<file path="src/rtl/ble_types_pkg.sv">
// Shared BLE TX types: PHY selection, completion status, framing bit lengths
// and the expected on-air bit count of a packet.
package ble_types_pkg;

  typedef enum logic [1:0] {
    PHY_1M    = 2'd0,
    PHY_2M    = 2'd1,
    PHY_CODED = 2'd2
  } ble_phy_t;

  typedef enum logic [1:0] {
    TX_OK      = 2'd0,
    TX_TIMEOUT = 2'd1,
    TX_LEN_ERR = 2'd2,
    TX_ABORTED = 2'd3
  } tx_status_t;

  typedef enum logic [2:0] {
    ST_IDLE      = 3'd0,
    ST_RAMP_UP   = 3'd1,
    ST_ACTIVE    = 3'd2,
    ST_FLUSH     = 3'd3,
    ST_RAMP_DOWN = 3'd4,
    ST_DONE      = 3'd5
  } seq_state_t;

  localparam int PREAMBLE_1M_BITS = 8;
  localparam int PREAMBLE_2M_BITS = 16;
  localparam int ACCESS_ADDR_BITS = 32;
  localparam int CRC_BITS         = 24;

  localparam int LEN_WIDTH = 12;
  typedef logic [LEN_WIDTH-1:0] len_t;

  // Header (2 bytes) plus payload, all in bits; coded PHY callers skip the check.
  function automatic len_t expected_len(ble_phy_t phy, logic [7:0] pdu_len);
    len_t preamble;
    preamble = (phy == PHY_2M) ? len_t'(PREAMBLE_2M_BITS) : len_t'(PREAMBLE_1M_BITS);
    return preamble + len_t'(ACCESS_ADDR_BITS)
         + ((len_t'(pdu_len) + len_t'(2)) << 3) + len_t'(CRC_BITS);
  endfunction

endpackage

</file>
<file path="src/rtl/ble_tx_sequencer_timer.sv">
// Loadable down-counter with a zero flag; stops at zero, load beats decrement.
module ble_tx_timer #(
  parameter int Width = 11
) (
  input  logic             clk,
  input  logic             rst,
  input  logic             load,
  input  logic [Width-1:0] load_val,
  input  logic             dec,
  output logic             zero
);

  logic [Width-1:0] cnt_q;
  logic [Width-1:0] cnt_d;

  always_comb begin
    cnt_d = cnt_q;
    if (load) begin
      cnt_d = load_val;
    end else if (dec && (cnt_q != '0)) begin
      cnt_d = cnt_q - 1'b1;
    end
  end

  always_ff @(posedge clk) begin
    if (rst) begin
      cnt_q <= '0;
    end else begin
      cnt_q <= cnt_d;
    end
  end

  assign zero = (cnt_q == '0);

endmodule

</file>
<file path="src/rtl/ble_tx_sequencer.sv">
// BLE TX chain controller: RF ramp, datapath restart/flush, bit counting on the
// final-stage handshake, timeout/length/abort detection and completion status.
module ble_tx_sequencer
  import ble_types_pkg::*;
#(
  parameter int RampUpCycles   = 40,
  parameter int RampDownCycles = 16,
  parameter int TimeoutCycles  = 1024,
  parameter int CntWidth       = 12
) (
  input  logic                aclk,
  input  logic                areset,
  input  logic                start,
  input  logic                abort,
  input  logic [1:0]          phy,
  input  logic [7:0]          pdu_len,
  output logic                restart,
  output logic                flush,
  output logic                rf_tx_en,
  input  logic                mon_tvalid,
  input  logic                mon_tready,
  input  logic                mon_tlast,
  output logic                busy,
  output logic                done,
  output logic [1:0]          status,
  output logic [CntWidth-1:0] bit_count
);

  localparam int TmrWidth = $clog2(TimeoutCycles + RampUpCycles + RampDownCycles + 1);

  seq_state_t          state_q, state_d;
  tx_status_t          status_q, status_d;
  logic                rf_tx_en_q, rf_tx_en_d;
  logic                restart_q, restart_d;
  logic                coded_q, coded_d;
  logic [CntWidth-1:0] bit_count_q, bit_count_d;
  logic [CntWidth-1:0] exp_len_q, exp_len_d;

  logic                tmr_load;
  logic [TmrWidth-1:0] tmr_val;
  logic                tmr_dec;
  logic                tmr_zero;

  logic                hs;
  logic                bit_sat;
  logic [CntWidth-1:0] cnt_inc;

  assign hs      = mon_tvalid & mon_tready;
  assign bit_sat = &bit_count_q;
  assign cnt_inc = bit_sat ? bit_count_q : bit_count_q + 1'b1;

  ble_tx_timer #(.Width(TmrWidth)) u_timer (
    .clk      (aclk),
    .rst      (areset),
    .load     (tmr_load),
    .load_val (tmr_val),
    .dec      (tmr_dec),
    .zero     (tmr_zero)
  );

  always_comb begin
    state_d     = state_q;
    status_d    = status_q;
    rf_tx_en_d  = rf_tx_en_q;
    restart_d   = 1'b0;
    coded_d     = coded_q;
    bit_count_d = bit_count_q;
    exp_len_d   = exp_len_q;
    tmr_load    = 1'b0;
    tmr_val     = '0;
    tmr_dec     = 1'b0;

    case (state_q)
      ST_IDLE: begin
        if (start) begin
          exp_len_d   = CntWidth'(expected_len(ble_phy_t'(phy), pdu_len));
          coded_d     = (ble_phy_t'(phy) == PHY_CODED);
          bit_count_d = '0;
          status_d    = TX_OK;
          rf_tx_en_d  = 1'b1;
          tmr_load    = 1'b1;
          tmr_val     = TmrWidth'(RampUpCycles - 1);
          state_d     = ST_RAMP_UP;
        end
      end

      ST_RAMP_UP: begin
        if (abort) begin
          status_d  = TX_ABORTED;
          restart_d = 1'b1;
          state_d   = ST_FLUSH;
        end else if (tmr_zero) begin
          restart_d = 1'b1;
          tmr_load  = 1'b1;
          tmr_val   = TmrWidth'(TimeoutCycles - 1);
          state_d   = ST_ACTIVE;
        end else begin
          tmr_dec = 1'b1;
        end
      end

      ST_ACTIVE: begin
        tmr_dec = !hs;
        if (hs) begin
          bit_count_d = cnt_inc;
          tmr_load    = 1'b1;
          tmr_val     = TmrWidth'(TimeoutCycles - 1);
        end
        // Abort outranks a coincident final beat; the beat is still counted.
        if (abort) begin
          status_d  = TX_ABORTED;
          restart_d = 1'b1;
          state_d   = ST_FLUSH;
        end else if (hs && mon_tlast) begin
          status_d = (!coded_q && (bit_sat || (cnt_inc != exp_len_q))) ? TX_LEN_ERR : TX_OK;
          tmr_load = 1'b1;
          tmr_val  = TmrWidth'(RampDownCycles - 1);
          state_d  = ST_RAMP_DOWN;
        end else if (!hs && tmr_zero) begin
          status_d  = TX_TIMEOUT;
          restart_d = 1'b1;
          state_d   = ST_FLUSH;
        end
      end

      ST_FLUSH: begin
        tmr_load = 1'b1;
        tmr_val  = TmrWidth'(RampDownCycles - 1);
        state_d  = ST_RAMP_DOWN;
      end

      ST_RAMP_DOWN: begin
        if (tmr_zero) begin
          rf_tx_en_d = 1'b0;
          state_d    = ST_DONE;
        end else begin
          tmr_dec = 1'b1;
        end
      end

      ST_DONE: begin
        state_d = ST_IDLE;
      end

      default: begin
        rf_tx_en_d = 1'b0;
        state_d    = ST_IDLE;
      end
    endcase
  end

  always_ff @(posedge aclk) begin
    if (areset) begin
      state_q     <= ST_IDLE;
      status_q    <= TX_OK;
      rf_tx_en_q  <= 1'b0;
      restart_q   <= 1'b0;
      coded_q     <= 1'b0;
      bit_count_q <= '0;
      exp_len_q   <= '0;
    end else begin
      state_q     <= state_d;
      status_q    <= status_d;
      rf_tx_en_q  <= rf_tx_en_d;
      restart_q   <= restart_d;
      coded_q     <= coded_d;
      bit_count_q <= bit_count_d;
      exp_len_q   <= exp_len_d;
    end
  end

  assign restart   = restart_q;
  assign flush     = (state_q == ST_FLUSH);
  assign rf_tx_en  = rf_tx_en_q;
  assign busy      = (state_q != ST_IDLE);
  assign done      = (state_q == ST_DONE);
  assign status    = status_q;
  assign bit_count = bit_count_q;

endmodule

</file>
<file path="config.mk">
export PLATFORM = asap7
export DESIGN_NAME = ble_tx_sequencer
export DESIGN_NICKNAME = d
export VERILOG_FILES = /design/src/rtl/ble_types_pkg.sv /design/src/rtl/ble_tx_sequencer_timer.sv /design/src/rtl/ble_tx_sequencer.sv
export SDC_FILE = /design/constraint.sdc
export NUM_CORES = 1
export LEC_CHECK = 0
export BUFFER_PORTS_ARGS = -buffer_cell BUFx2_ASAP7_75t_R
export CAP_MARGIN = 5
export CORE_UTILIZATION = 50
export CORNER = BC
export CTS_BUF_LIST = BUFx4_ASAP7_75t_R
export DETAILED_ROUTE_END_ITERATION = 10
export PLACE_DENSITY = 0.74
export SLEW_MARGIN = 20
export SYNTH_ARGS = -nofsm -noshare
export SYNTH_HDL_FRONTEND = slang
export SYNTH_SLANG_ARGS = --single-unit
</file>
<file path="constraint.sdc">
# times in ps, capacitances in fF
create_clock -name aclk -period 250 [get_ports aclk]
set_input_delay 12.5 -clock aclk [delete_from_list [all_inputs] [get_ports aclk]]
set_output_delay 12.5 -clock aclk [all_outputs]
set_load 3 [all_outputs]
</file>
Word-level counts from Yosys, hierarchy flattened
Cells that the tools add are included.

operators by class
  add/sub/neg operators = 6
  equality and inequality tests = 14
  mux-type cells = 47
  bitwise gates (word level) = 2
  reduce and logical (&&, ||, !) cells = 21

operators by type and width
  operator                 number
  $mux W11                 4
  $pmux W11 S4             1
  $mux W12                 3
  $mux W10                 3
  $pmux W12 S2             1
  $mux W3                  7
  $pmux W3 S5              1
  $mux W1                  14
  $add A12 B1 Y12 const B  1
  $add A12 B5 Y12 const B  1
  $add A7 B12 Y12          1
  $mux W2                  6
  $ne A12 B12 Y1           1
  $reduce_and A12 Y1       1
  $logic_not A11 Y1        1
  $reduce_bool A11 Y1      1
  $sub A11 B1 Y11 const B  1
  $add A8 B2 Y9 const B    1
  $ne A2 B2 Y1 const B     4
  $reduce_and A4 Y1        2
  $add A5 B6 Y7 const B    1
  $eq A3 B2 Y1 const B     2
  $eq A3 B3 Y1 const B     2
  $mux W6                  1
  other kinds (21)         29

storage, ports and cells
  flip-flop bits (word level) = 43
  input bits = 17
  output and inout bits = 19

Logic depth before layout (Yosys ltp)
Gate-level depths: netlist of run 1.

  depth after elaboration = 9
  gate-level depth with buffers = 12

Hierarchy
From an unflattened synthesis of run 1, not the netlist that was laid out.

second synthesis, totals
  cell total of the unflattened synthesis = 358
  area total of the unflattened synthesis = 42.924 µm²

modules (own cells, without submodules)
  module            instances  cells an instance  area each (µm²)  seq. area each (µm²)
  ble_tx_sequencer  1          266                31.522           8.456
  ble_tx_timer      1          92                 11.402           3.208

Worst setup path after synthesis of run 1
No wires, ideal clock.

  path type = reg2reg
  start point = register bit_count_q[0], in the netlist bit_count[0]
  end point = register status_q[1], in the netlist status[1]
  setup time = 9.2 ps
  arrival = 255.1 ps
  required time = 240.8 ps
  slack = -14.3 ps
  cell stages (with the launch flop) = 10
  period minus slack after synthesis = 264.3 ps
  path through = DFFHQNx1 -> OR5x1 -> BUFx6f -> OR5x1 -> BUFx6f -> OA211x2 -> AO21x1 -> OR4x1 -> OR5x1 -> AO32x1

on the way
  longest elaborated chain between the ends = 9
  elaborated cells on any way between the ends = 10
  classes of those cells = add/sub: 1; eq/ne: 1; mux: 5; reduce/logical: 3

ends and longest elaborated chain
  item                                                          RTL line                                        RTL
  start: declaration                                            ble_tx_sequencer.sv:36                          logic [CntWidth-1:0] bit_count_q, bit_count_d;
  start signal: assignment                                      ble_tx_sequencer.sv:167                         bit_count_q <= bit_count_d;
  $add A12 B1 Y12 / $reduce_and A12 Y1 (equally long branches)  ble_tx_sequencer.sv:50, ble_tx_sequencer.sv:49
  $mux W12                                                      ble_tx_sequencer.sv:50                          assign cnt_inc = bit_sat ? bit_count_q : bit_count_q + 1'b1;
  $ne A12 B12 Y1                                                ble_tx_sequencer.sv:115                         status_d = (!coded_q && (bit_sat || (cnt_inc != exp_len_q))) ? TX_LEN_ERR : TX_OK;
  $logic_or A1 B1 Y1 (*)                                        ble_tx_sequencer.sv:115
  $logic_and A1 B1 Y1 (*)                                       ble_tx_sequencer.sv:115
  $mux W2 (*)                                                   ble_tx_sequencer.sv:115
  $mux W2 (*)                                                   ble_tx_sequencer.sv:114                         end else if (hs && mon_tlast) begin
  $mux W2 (*)                                                   ble_tx_sequencer.sv:110                         if (abort) begin
  $pmux W2 S3 (*)                                               ble_tx_sequencer.sv:73                          case (state_q)
  end signal: assignment                                        ble_tx_sequencer.sv:163                         status_q <= status_d;
  end: declaration                                              ble_tx_sequencer.sv:32                          tx_status_t status_q, status_d;

Every way passes the cells marked *; elsewhere a longest branch is shown, timed or not.
A chain may end at the register's enable or synchronous reset.

Worst setup path after layout of run 1
Same ends and word-level chain as after synthesis.

==> metrics.md, run 1 <==
| Metric | Value |
|---|---|
| Initial Util | `50.7%` |
| Post-synth cell types | `31` |
| Gr usage total | `8.00%` |
| Setup Crit Path Kind | `flop to flop` |
| Peak VDD IR | `7.43 mV` |
| Die ar. | `121 um2` |
| Hold Crit Class | `input port to flop` |
| FF+latch count, synth | `40` |
| Reg2reg setup slack | `13 ps` |
| Layout Nets | `409` |
| # placed instances | `447` |
| Critical path buffer and inverter count | `1` |
| Fraction of layout cells with a size suffix above 1 | `41.7%` |
| Critical Path AT | `280 ps` |
| Setup TNS | `0 ps` |
| Antenna diodes | `0` |
| Post-synthesis cell count | `335` |
| Post-synthesis cell area | `40.5 um2` |
| Syn_nets | `354` |
| First-pass GRT wire length | `1270 um` |
| Register area share after synthesis | `28.8%` |
| Delay-heaviest family, CP | `simple AND/OR/NAND/NOR gates` |
| F_max | `4220 MHz` |
| Vias in the first global route | `2838` |
| Wirelength, routed | `784 um` |
| Largest net degree at the start of global routing | `31` |
| Status | `complete, no violations` |
| HP Start | `phy[0]` |
| Period utilization | `94.8%` |
| Layout area overhead | `15.9%` |
| Cell row count | `33` |
| Leakage | `31.9 nW` |
| CP cell instances | `OR5x1 > BUFx6f > NOR3x1 > AO32x1 > XNOR2x2 > OR4x1 > OR5x1 > AO32x1` |
| Postcts setup bufs | `0` |
| CTS Buf Count | `5` |
| Clock Skew | `2.15 ps` |
| Fillcell total | `449` |
| Post-Syn Area per Cell | `0.121 um2` |
| Via/cell ratio | `6.75` |
| Die X | `11.0 um` |
| DR vias | `3086` |
| Root Driver | `BUFx4` |
| Critical path required time | `293 ps` |
| RSZ-0062 raised after global routing | `no` |
| Worst r2r src | `bit_count[0]` |
| CP max stage cell | `DFFHQNx2` |
| GRT overflow | `0` |
| CP Max Fanout | `9` |
| Setup crit start kind | `flop` |
| Routability cong. | `0.572` |
| WHS Endpoint | `coded_q` |
| R2R cell count | `8` |
| Drt drc | `0` |
| Final min period | `237 ps` |
| Maxcap violations | `0` |
| ANT nets after route | `0` |
| Clock-pin transition on the worst setup and hold timing paths | `18 ps` |
| Port bufs | `35` |
| CTS tree | `built` |
| Detail Placement HPWL | `601 um` |
| Per-cell routed wire length | `1.72 um` |
| Slew @ Worst Pin | `55.8 ps` |
| H-tree levels | `2` |
| Clk sinks | `40` |
| DRT Pass-1 Iters | `3` |
| Hold Vio Cnt, Final | `0` |
| Cell taking the most area after synthesis | `DFFHQNx1` |
| Setup-failing EPs final | `0` |
| Crit Reg-Reg Endpoint | `status[1]` |
| Crit path capture type | `flop` |
| Hold depth | `4` |
| Main area contributors after synthesis | `DFFHQNx1 29%, AO21x1 7.1%, XNOR2x2 6.3%` |
| Die height | `11.0 um` |
| Pins Over Slew Limit | `0` |
| Clk Latency, worst-skew pair | `42 ps` |
| IO Pins | `36` |
| Core area | `79.9 um2` |
| Max_slew headroom | `82.6%` |
| Ys Warns | `1` |
| Top cell type's share of synthesized area | `28.8%` |
| Worst-case clock buffer depth | `2` |
| Fin cells | `457` |
| Max stage delay on crit path | `43 ps` |
| P per Cell Area | `27600 nW/um2` |
| DRT iter0 DRCs | `96` |
[worst max-delay path by stage]
stage	to	cells after the start	slack [ps]	from
floorplan	status[1]	9	-13	bit_count[0]
global placement	status[1]	8	11	bit_count[0]
detailed placement	exp_len_q[10]	12	9	phy[1]
CTS	status[1]	8	14	bit_count[0]
global route	u_timer.cnt_q[4]	7	7	u_timer.cnt_q[2]
finish	status[1]	8	13	bit_count[0]
[tightest hold or removal path: cells and delay by family]
family,cells,cell delay [ps]
buf+inv,1,13
compound gates,1,13
simple gates,2,18
[placed cells by master, fill, tap and decap left out, types with 3 or more instances in the layout]
cell type / Yosys / routed
OR4x1: 5 / 4
AO32x1: 6 / 6
DFFHQNx1: 40 / 39
OA211x2: 18 / 18
BUFx2: 12 / 37
NAND2x1: 24 / 23
OR2x2: 3 / 3
AO22x1: 5 / 5
AO21x1: 33 / 33
OR3x1: 13 / 13
OA21x2: 22 / 22
NOR3x1: 3 / 3
OR5x1: 4 / 4
BUFx3: 0 / 25
AND3x1: 18 / 18
XNOR2x2: 16 / 16
INVx2: 0 / 3
AND2x2: 24 / 24
OAI21x1: 7 / 7
XOR2x2: 6 / 6
NOR2x1: 13 / 13
BUFx4: 0 / 5
AOI221x1: 4 / 4
AND4x1: 4 / 4
INVx1: 40 / 40
[Yosys cell counts (all sizes together)]
cell / number
XNOR2: 16
BUF: 15
OR2: 3
AND2: 24
INV: 40
NOR2: 13
AO221: 1
AOI211: 2
AOI221: 4
AO21: 33
OA21: 22
NAND3: 2
AOI21: 2
OR3: 13
OAI21: 7
OAI22: 1
AND5: 2
OR4: 5
XOR2: 6
DFFHQN: 40
FA: 2
AO32: 6
AO22: 5
AND4: 4
OR5: 4
OA211: 18
NAND2: 24
AND3: 18
NOR3: 3
[per-stage QoR]
step	total power [W]	hold slack, ps	util [%]	cell area [um2]	setup slack [ps]
after floorplan	0.00105	25.9	-	40.5	-12.9
after global placement	0.00116	36.8	57.7	46.1	11.4
after detailed placement	0.00117	37.8	57.7	46.1	9.30
after CTS	0.00130	1.15	58.7	46.9	14.1
after global routing	0.00134	0.413	58.7	46.9	6.87
final	0.00129	2.36	58.7	46.9	12.9
[sequential cells by signal, indices dropped and copies added, names as in the netlist]
name and flops:
exp_len_q 9, restart 1, u_timer.cnt_q 11, status 2, coded_q 1, state_q 3, rf_tx_en 1, bit_count 12
[power by group]
part | switching [W] | internal, W
clock | 0.0000831 | 0.0000520
sequential | 0.0000534 | 0.000353
combinational | 0.000365 | 0.000388
total | 0.000502 | 0.000793
[cell type report]
class / instances / area [um2] / share of cell area, %
sequential: 40 / 11.7 / 24.9
clock inverter: 3 / 0.175 / 0.373
multi-input combinational: 240 / 25.8 / 55.1
tap: 66 / 1.92 / 4.10
clock buffer: 5 / 0.510 / 1.09
timing repair buffer: 63 / 5.03 / 10.7
inverter: 40 / 1.75 / 3.73
[layer usage]
layer	global-route usage, %	up-vias	routed length, um
M1	-	1276	-
M2	17.6	1657	312
M3	16.5	133	391
M4	2.45	20	61
M5	2.20	0	19
M6	0	0	0
M7	0	-	0
[cell families after synthesis]
kind of cell | Yosys count | synth area share [%]
DFF | 40 | 28.8
buffers and inverters | 55 | 7.50
AOI/OAI and AO/OA | 101 | 27.4
and+or+nand+nor | 115 | 26.5
xor gates and xnor gates | 22 | 8.72
adders and majority gates | 2 | 1.01
[repair_timing]
| action | in CTS | in global routing |
|---|---|---|
| endpoints found under the hold margin | 9 | 0 |
| hold buffers | 2 | 0 |
| gates resized for setup | 0 | 0 |
No activity file was read; power rests on OpenSTA's default activity.
==> run 2: changes to the inputs <==
--- a/config.mk
+++ b/config.mk
@@ -12,6 +12,7 @@
 export CTS_BUF_LIST = BUFx4_ASAP7_75t_R
 export DETAILED_ROUTE_END_ITERATION = 10
 export PLACE_DENSITY = 0.74
+export RECOVER_POWER = 100
 export SLEW_MARGIN = 20
 export SYNTH_ARGS = -nofsm -noshare
 export SYNTH_HDL_FRONTEND = slang
==> metrics.md, run 2 (same netlist as run 1, synthesis figures left out) <==
| Metric | Value |
|---|---|
| Via/cell ratio | `6.79 (+0.52%)` |
| Clk Latency, worst-skew pair | `42 ps (about the same)` |
| Reg2reg setup slack | `14 ps (about the same)` |
| Crit path capture type | `flop` |
| CP Max Fanout | `9 (unchanged)` |
| Clock Skew | `2.15 ps (+0.00896 ps)` |
| Wirelength, routed | `786 um (+0.26%)` |
| WL M2 | `308 um (-1.3%)` |
| Hold depth | `4 (unchanged)` |
| Slew @ Worst Pin | `63.8 ps (+7.93 ps)` |
| Cell row count | `33 (unchanged)` |
| DRT Pass-1 Iters | `4 (+1)` |
| Setup Crit Path Kind | `flop to flop` |
| Max_slew headroom | `80.1% (-2.5 points)` |
| Worst r2r src | `bit_count[0]` |
| Pins Over Slew Limit | `0 (unchanged)` |
| Hold Crit Class | `input port to flop` |
| Setup crit start kind | `flop` |
| F_max | `4230 MHz (+0.29%)` |
| Critical path required time | `293 ps (about the same)` |
| Final min period | `236 ps (-0.690 ps)` |
| Per-cell routed wire length | `1.72 um (+0.26%)` |
| Crit Reg-Reg Endpoint | `status[1]` |
| Gr usage total | `8.00% (unchanged)` |
| Max FFs per register | `12 (unchanged)` |
| M2 Track Usage GR | `17.6% (unchanged)` |
| Post-layout util | `58.5% (-0.24 points)` |
| IO Pins | `36 (unchanged)` |
| Routability cong. | `0.572 (unchanged)` |
| Layout Nets | `409 (unchanged)` |
| RSZ-0062 raised after global routing | `no` |
| Initial Util | `50.7% (unchanged)` |
| Fin cells | `457 (unchanged)` |
| P per Cell Area | `27600 nW/um2 (about the same)` |
| GRT overflow | `0 (unchanged)` |
| First-pass GRT wire length | `1270 um (unchanged)` |
| Leakage | `31.3 nW (-1.7%)` |
| Placed inst area | `46.1 um2 (unchanged)` |
| Critical Path AT | `279 ps (about the same)` |
| Root Driver | `BUFx4` |
| Wire length on M4 | `67 um (+9.8%)` |
| Fraction of layout cells with a size suffix above 1 | `41.7% (unchanged)` |
| Fillcell total | `456 (+1.6%)` |
| Die ar. | `121 um2 (unchanged)` |
| WHS Endpoint | `coded_q` |
| Peak VDD IR | `7.40 mV (-0.42%)` |
| Drt drc | `0 (unchanged)` |
| Die X | `11.0 um (unchanged)` |
| Layout area overhead | `15.5%` |
| HP Start | `phy[0]` |
| CTS Buf Count | `5 (unchanged)` |
| DR vias | `3102 (+0.52%)` |
| Status | `complete, no violations` |
| M3 Use GR | `16.5% (unchanged)` |
| Period utilization | `94.6% (-0.28 points)` |
| Die height | `11.0 um (unchanged)` |
| ANT nets after route | `0 (unchanged)` |
| Postcts setup bufs | `0 (unchanged)` |
| Detail Placement HPWL | `601 um (unchanged)` |
| Most frequent cells in the layout | `50 x BUFx2, 40 x INVx1, 39 x DFFHQNx1` |
| DRT iter0 DRCs | `106 (+10%)` |
| Setup-failing EPs final | `0 (unchanged)` |
| M4 Use GR | `2.45% (unchanged)` |
| Port bufs | `35 (unchanged)` |
| Final design area excluding fillers | `46.7 um2 (-0.40%)` |
| GR peak layer | `M2` |
| Clock-pin transition on the worst setup and hold timing paths | `18 ps (about the same)` |
| # placed instances | `447 (unchanged)` |
| Vias in the first global route | `2838 (unchanged)` |
| Worst-case clock buffer depth | `2 (unchanged)` |
| Commonest non-fill, non-tap cell in the layout | `BUFx2` |
| Clk sinks | `40 (unchanged)` |
| Maxcap violations | `0 (unchanged)` |
| WL M3 | `391 um (unchanged)` |
| R2R cell count | `8 (unchanged)` |
| CTS tree | `built` |
| Hold Vio Cnt, Final | `0 (unchanged)` |
| Largest net degree at the start of global routing | `31 (unchanged)` |
| Core area | `79.9 um2 (unchanged)` |
| Antenna diodes | `0 (unchanged)` |
| H-tree levels | `2 (unchanged)` |
run 2: cell types whose count changed in the layout (fill, tap and decap cells not counted):
| cell | delta |
|---|---|
| BUFx3 | -13 |
| BUFx2 | +13 |
run 2: cell type report:
| type | instances | area [um2] | area share, % |
|---|---|---|---|
| inverter | 40 | 1.75 | 3.75 |
| clock buffer | 5 | 0.510 | 1.09 |
| sequential | 40 | 11.7 | 25.0 |
| tap | 66 | 1.92 | 4.12 |
| timing repair buffer | 63 | 4.84 | 10.4 |
| clock inverter | 3 | 0.175 | 0.375 |
| multi-input combinational | 240 | 25.8 | 55.3 |
run 2: worst max path at each step:
| stage | startpoint | to | depth (start not counted) |
|---|---|---|---|
| 5_1_grt | u_timer.cnt_q[2] | u_timer.cnt_q[4] | 7 |
| 3_5_place_dp | phy[1] | exp_len_q[10] | 12 |
| 4_1_cts | bit_count[0] | status[1] | 8 |
| 2_1_floorplan | bit_count[0] | status[1] | 9 |
| 3_3_place_gp | bit_count[0] | status[1] | 8 |
| 6_report | bit_count[0] | status[1] | 8 |
run 2: worst max-delay path: stages, from the launching register on:
cell and delay [ps]:
DFFHQNx2 43, OR5x1 37, BUFx6f 19, NOR3x1 18, AO32x1 24, XNOR2x2 25, OR4x1 24, OR5x1 25
AO32x1 22
run 2: metrics by stage:
stage	hold WS [ps]	power (W)	TNS, ps	setup slack [ps]
3_3_place_gp	36.8	0.00116	0	11.4
6_report	2.52	0.00129	0	13.6
4_1_cts	1.15	0.00130	0	14.1
3_5_place_dp	37.8	0.00117	0	9.30
2_1_floorplan	25.9	0.00105	-12.9	-12.9
5_1_grt	0.413	0.00133	0	6.87
run 2: metal layers:
layer / up-vias / part of all wire (%)
M7: - / 0
M6: 0 / 0
M5: 0 / 2.4
M4: 22 / 8.5
M3: 157 / 50
M2: 1647 / 39
M1: 1276 / -
run 2: repair_timing:
item / 4_1_cts / 5_1_grt
hold endpoints to repair: 9 / 0
hold buffers: 2 / 0
gates resized for setup: 0 / 0
run 2: power breakdown:
group          total, W  leakage, nW  internal (W)  switching (W)
logic          0.000749         24.3      0.000383       0.000366
registers      0.000406         6.56      0.000353      0.0000533
clock network  0.000135        0.478     0.0000520      0.0000827
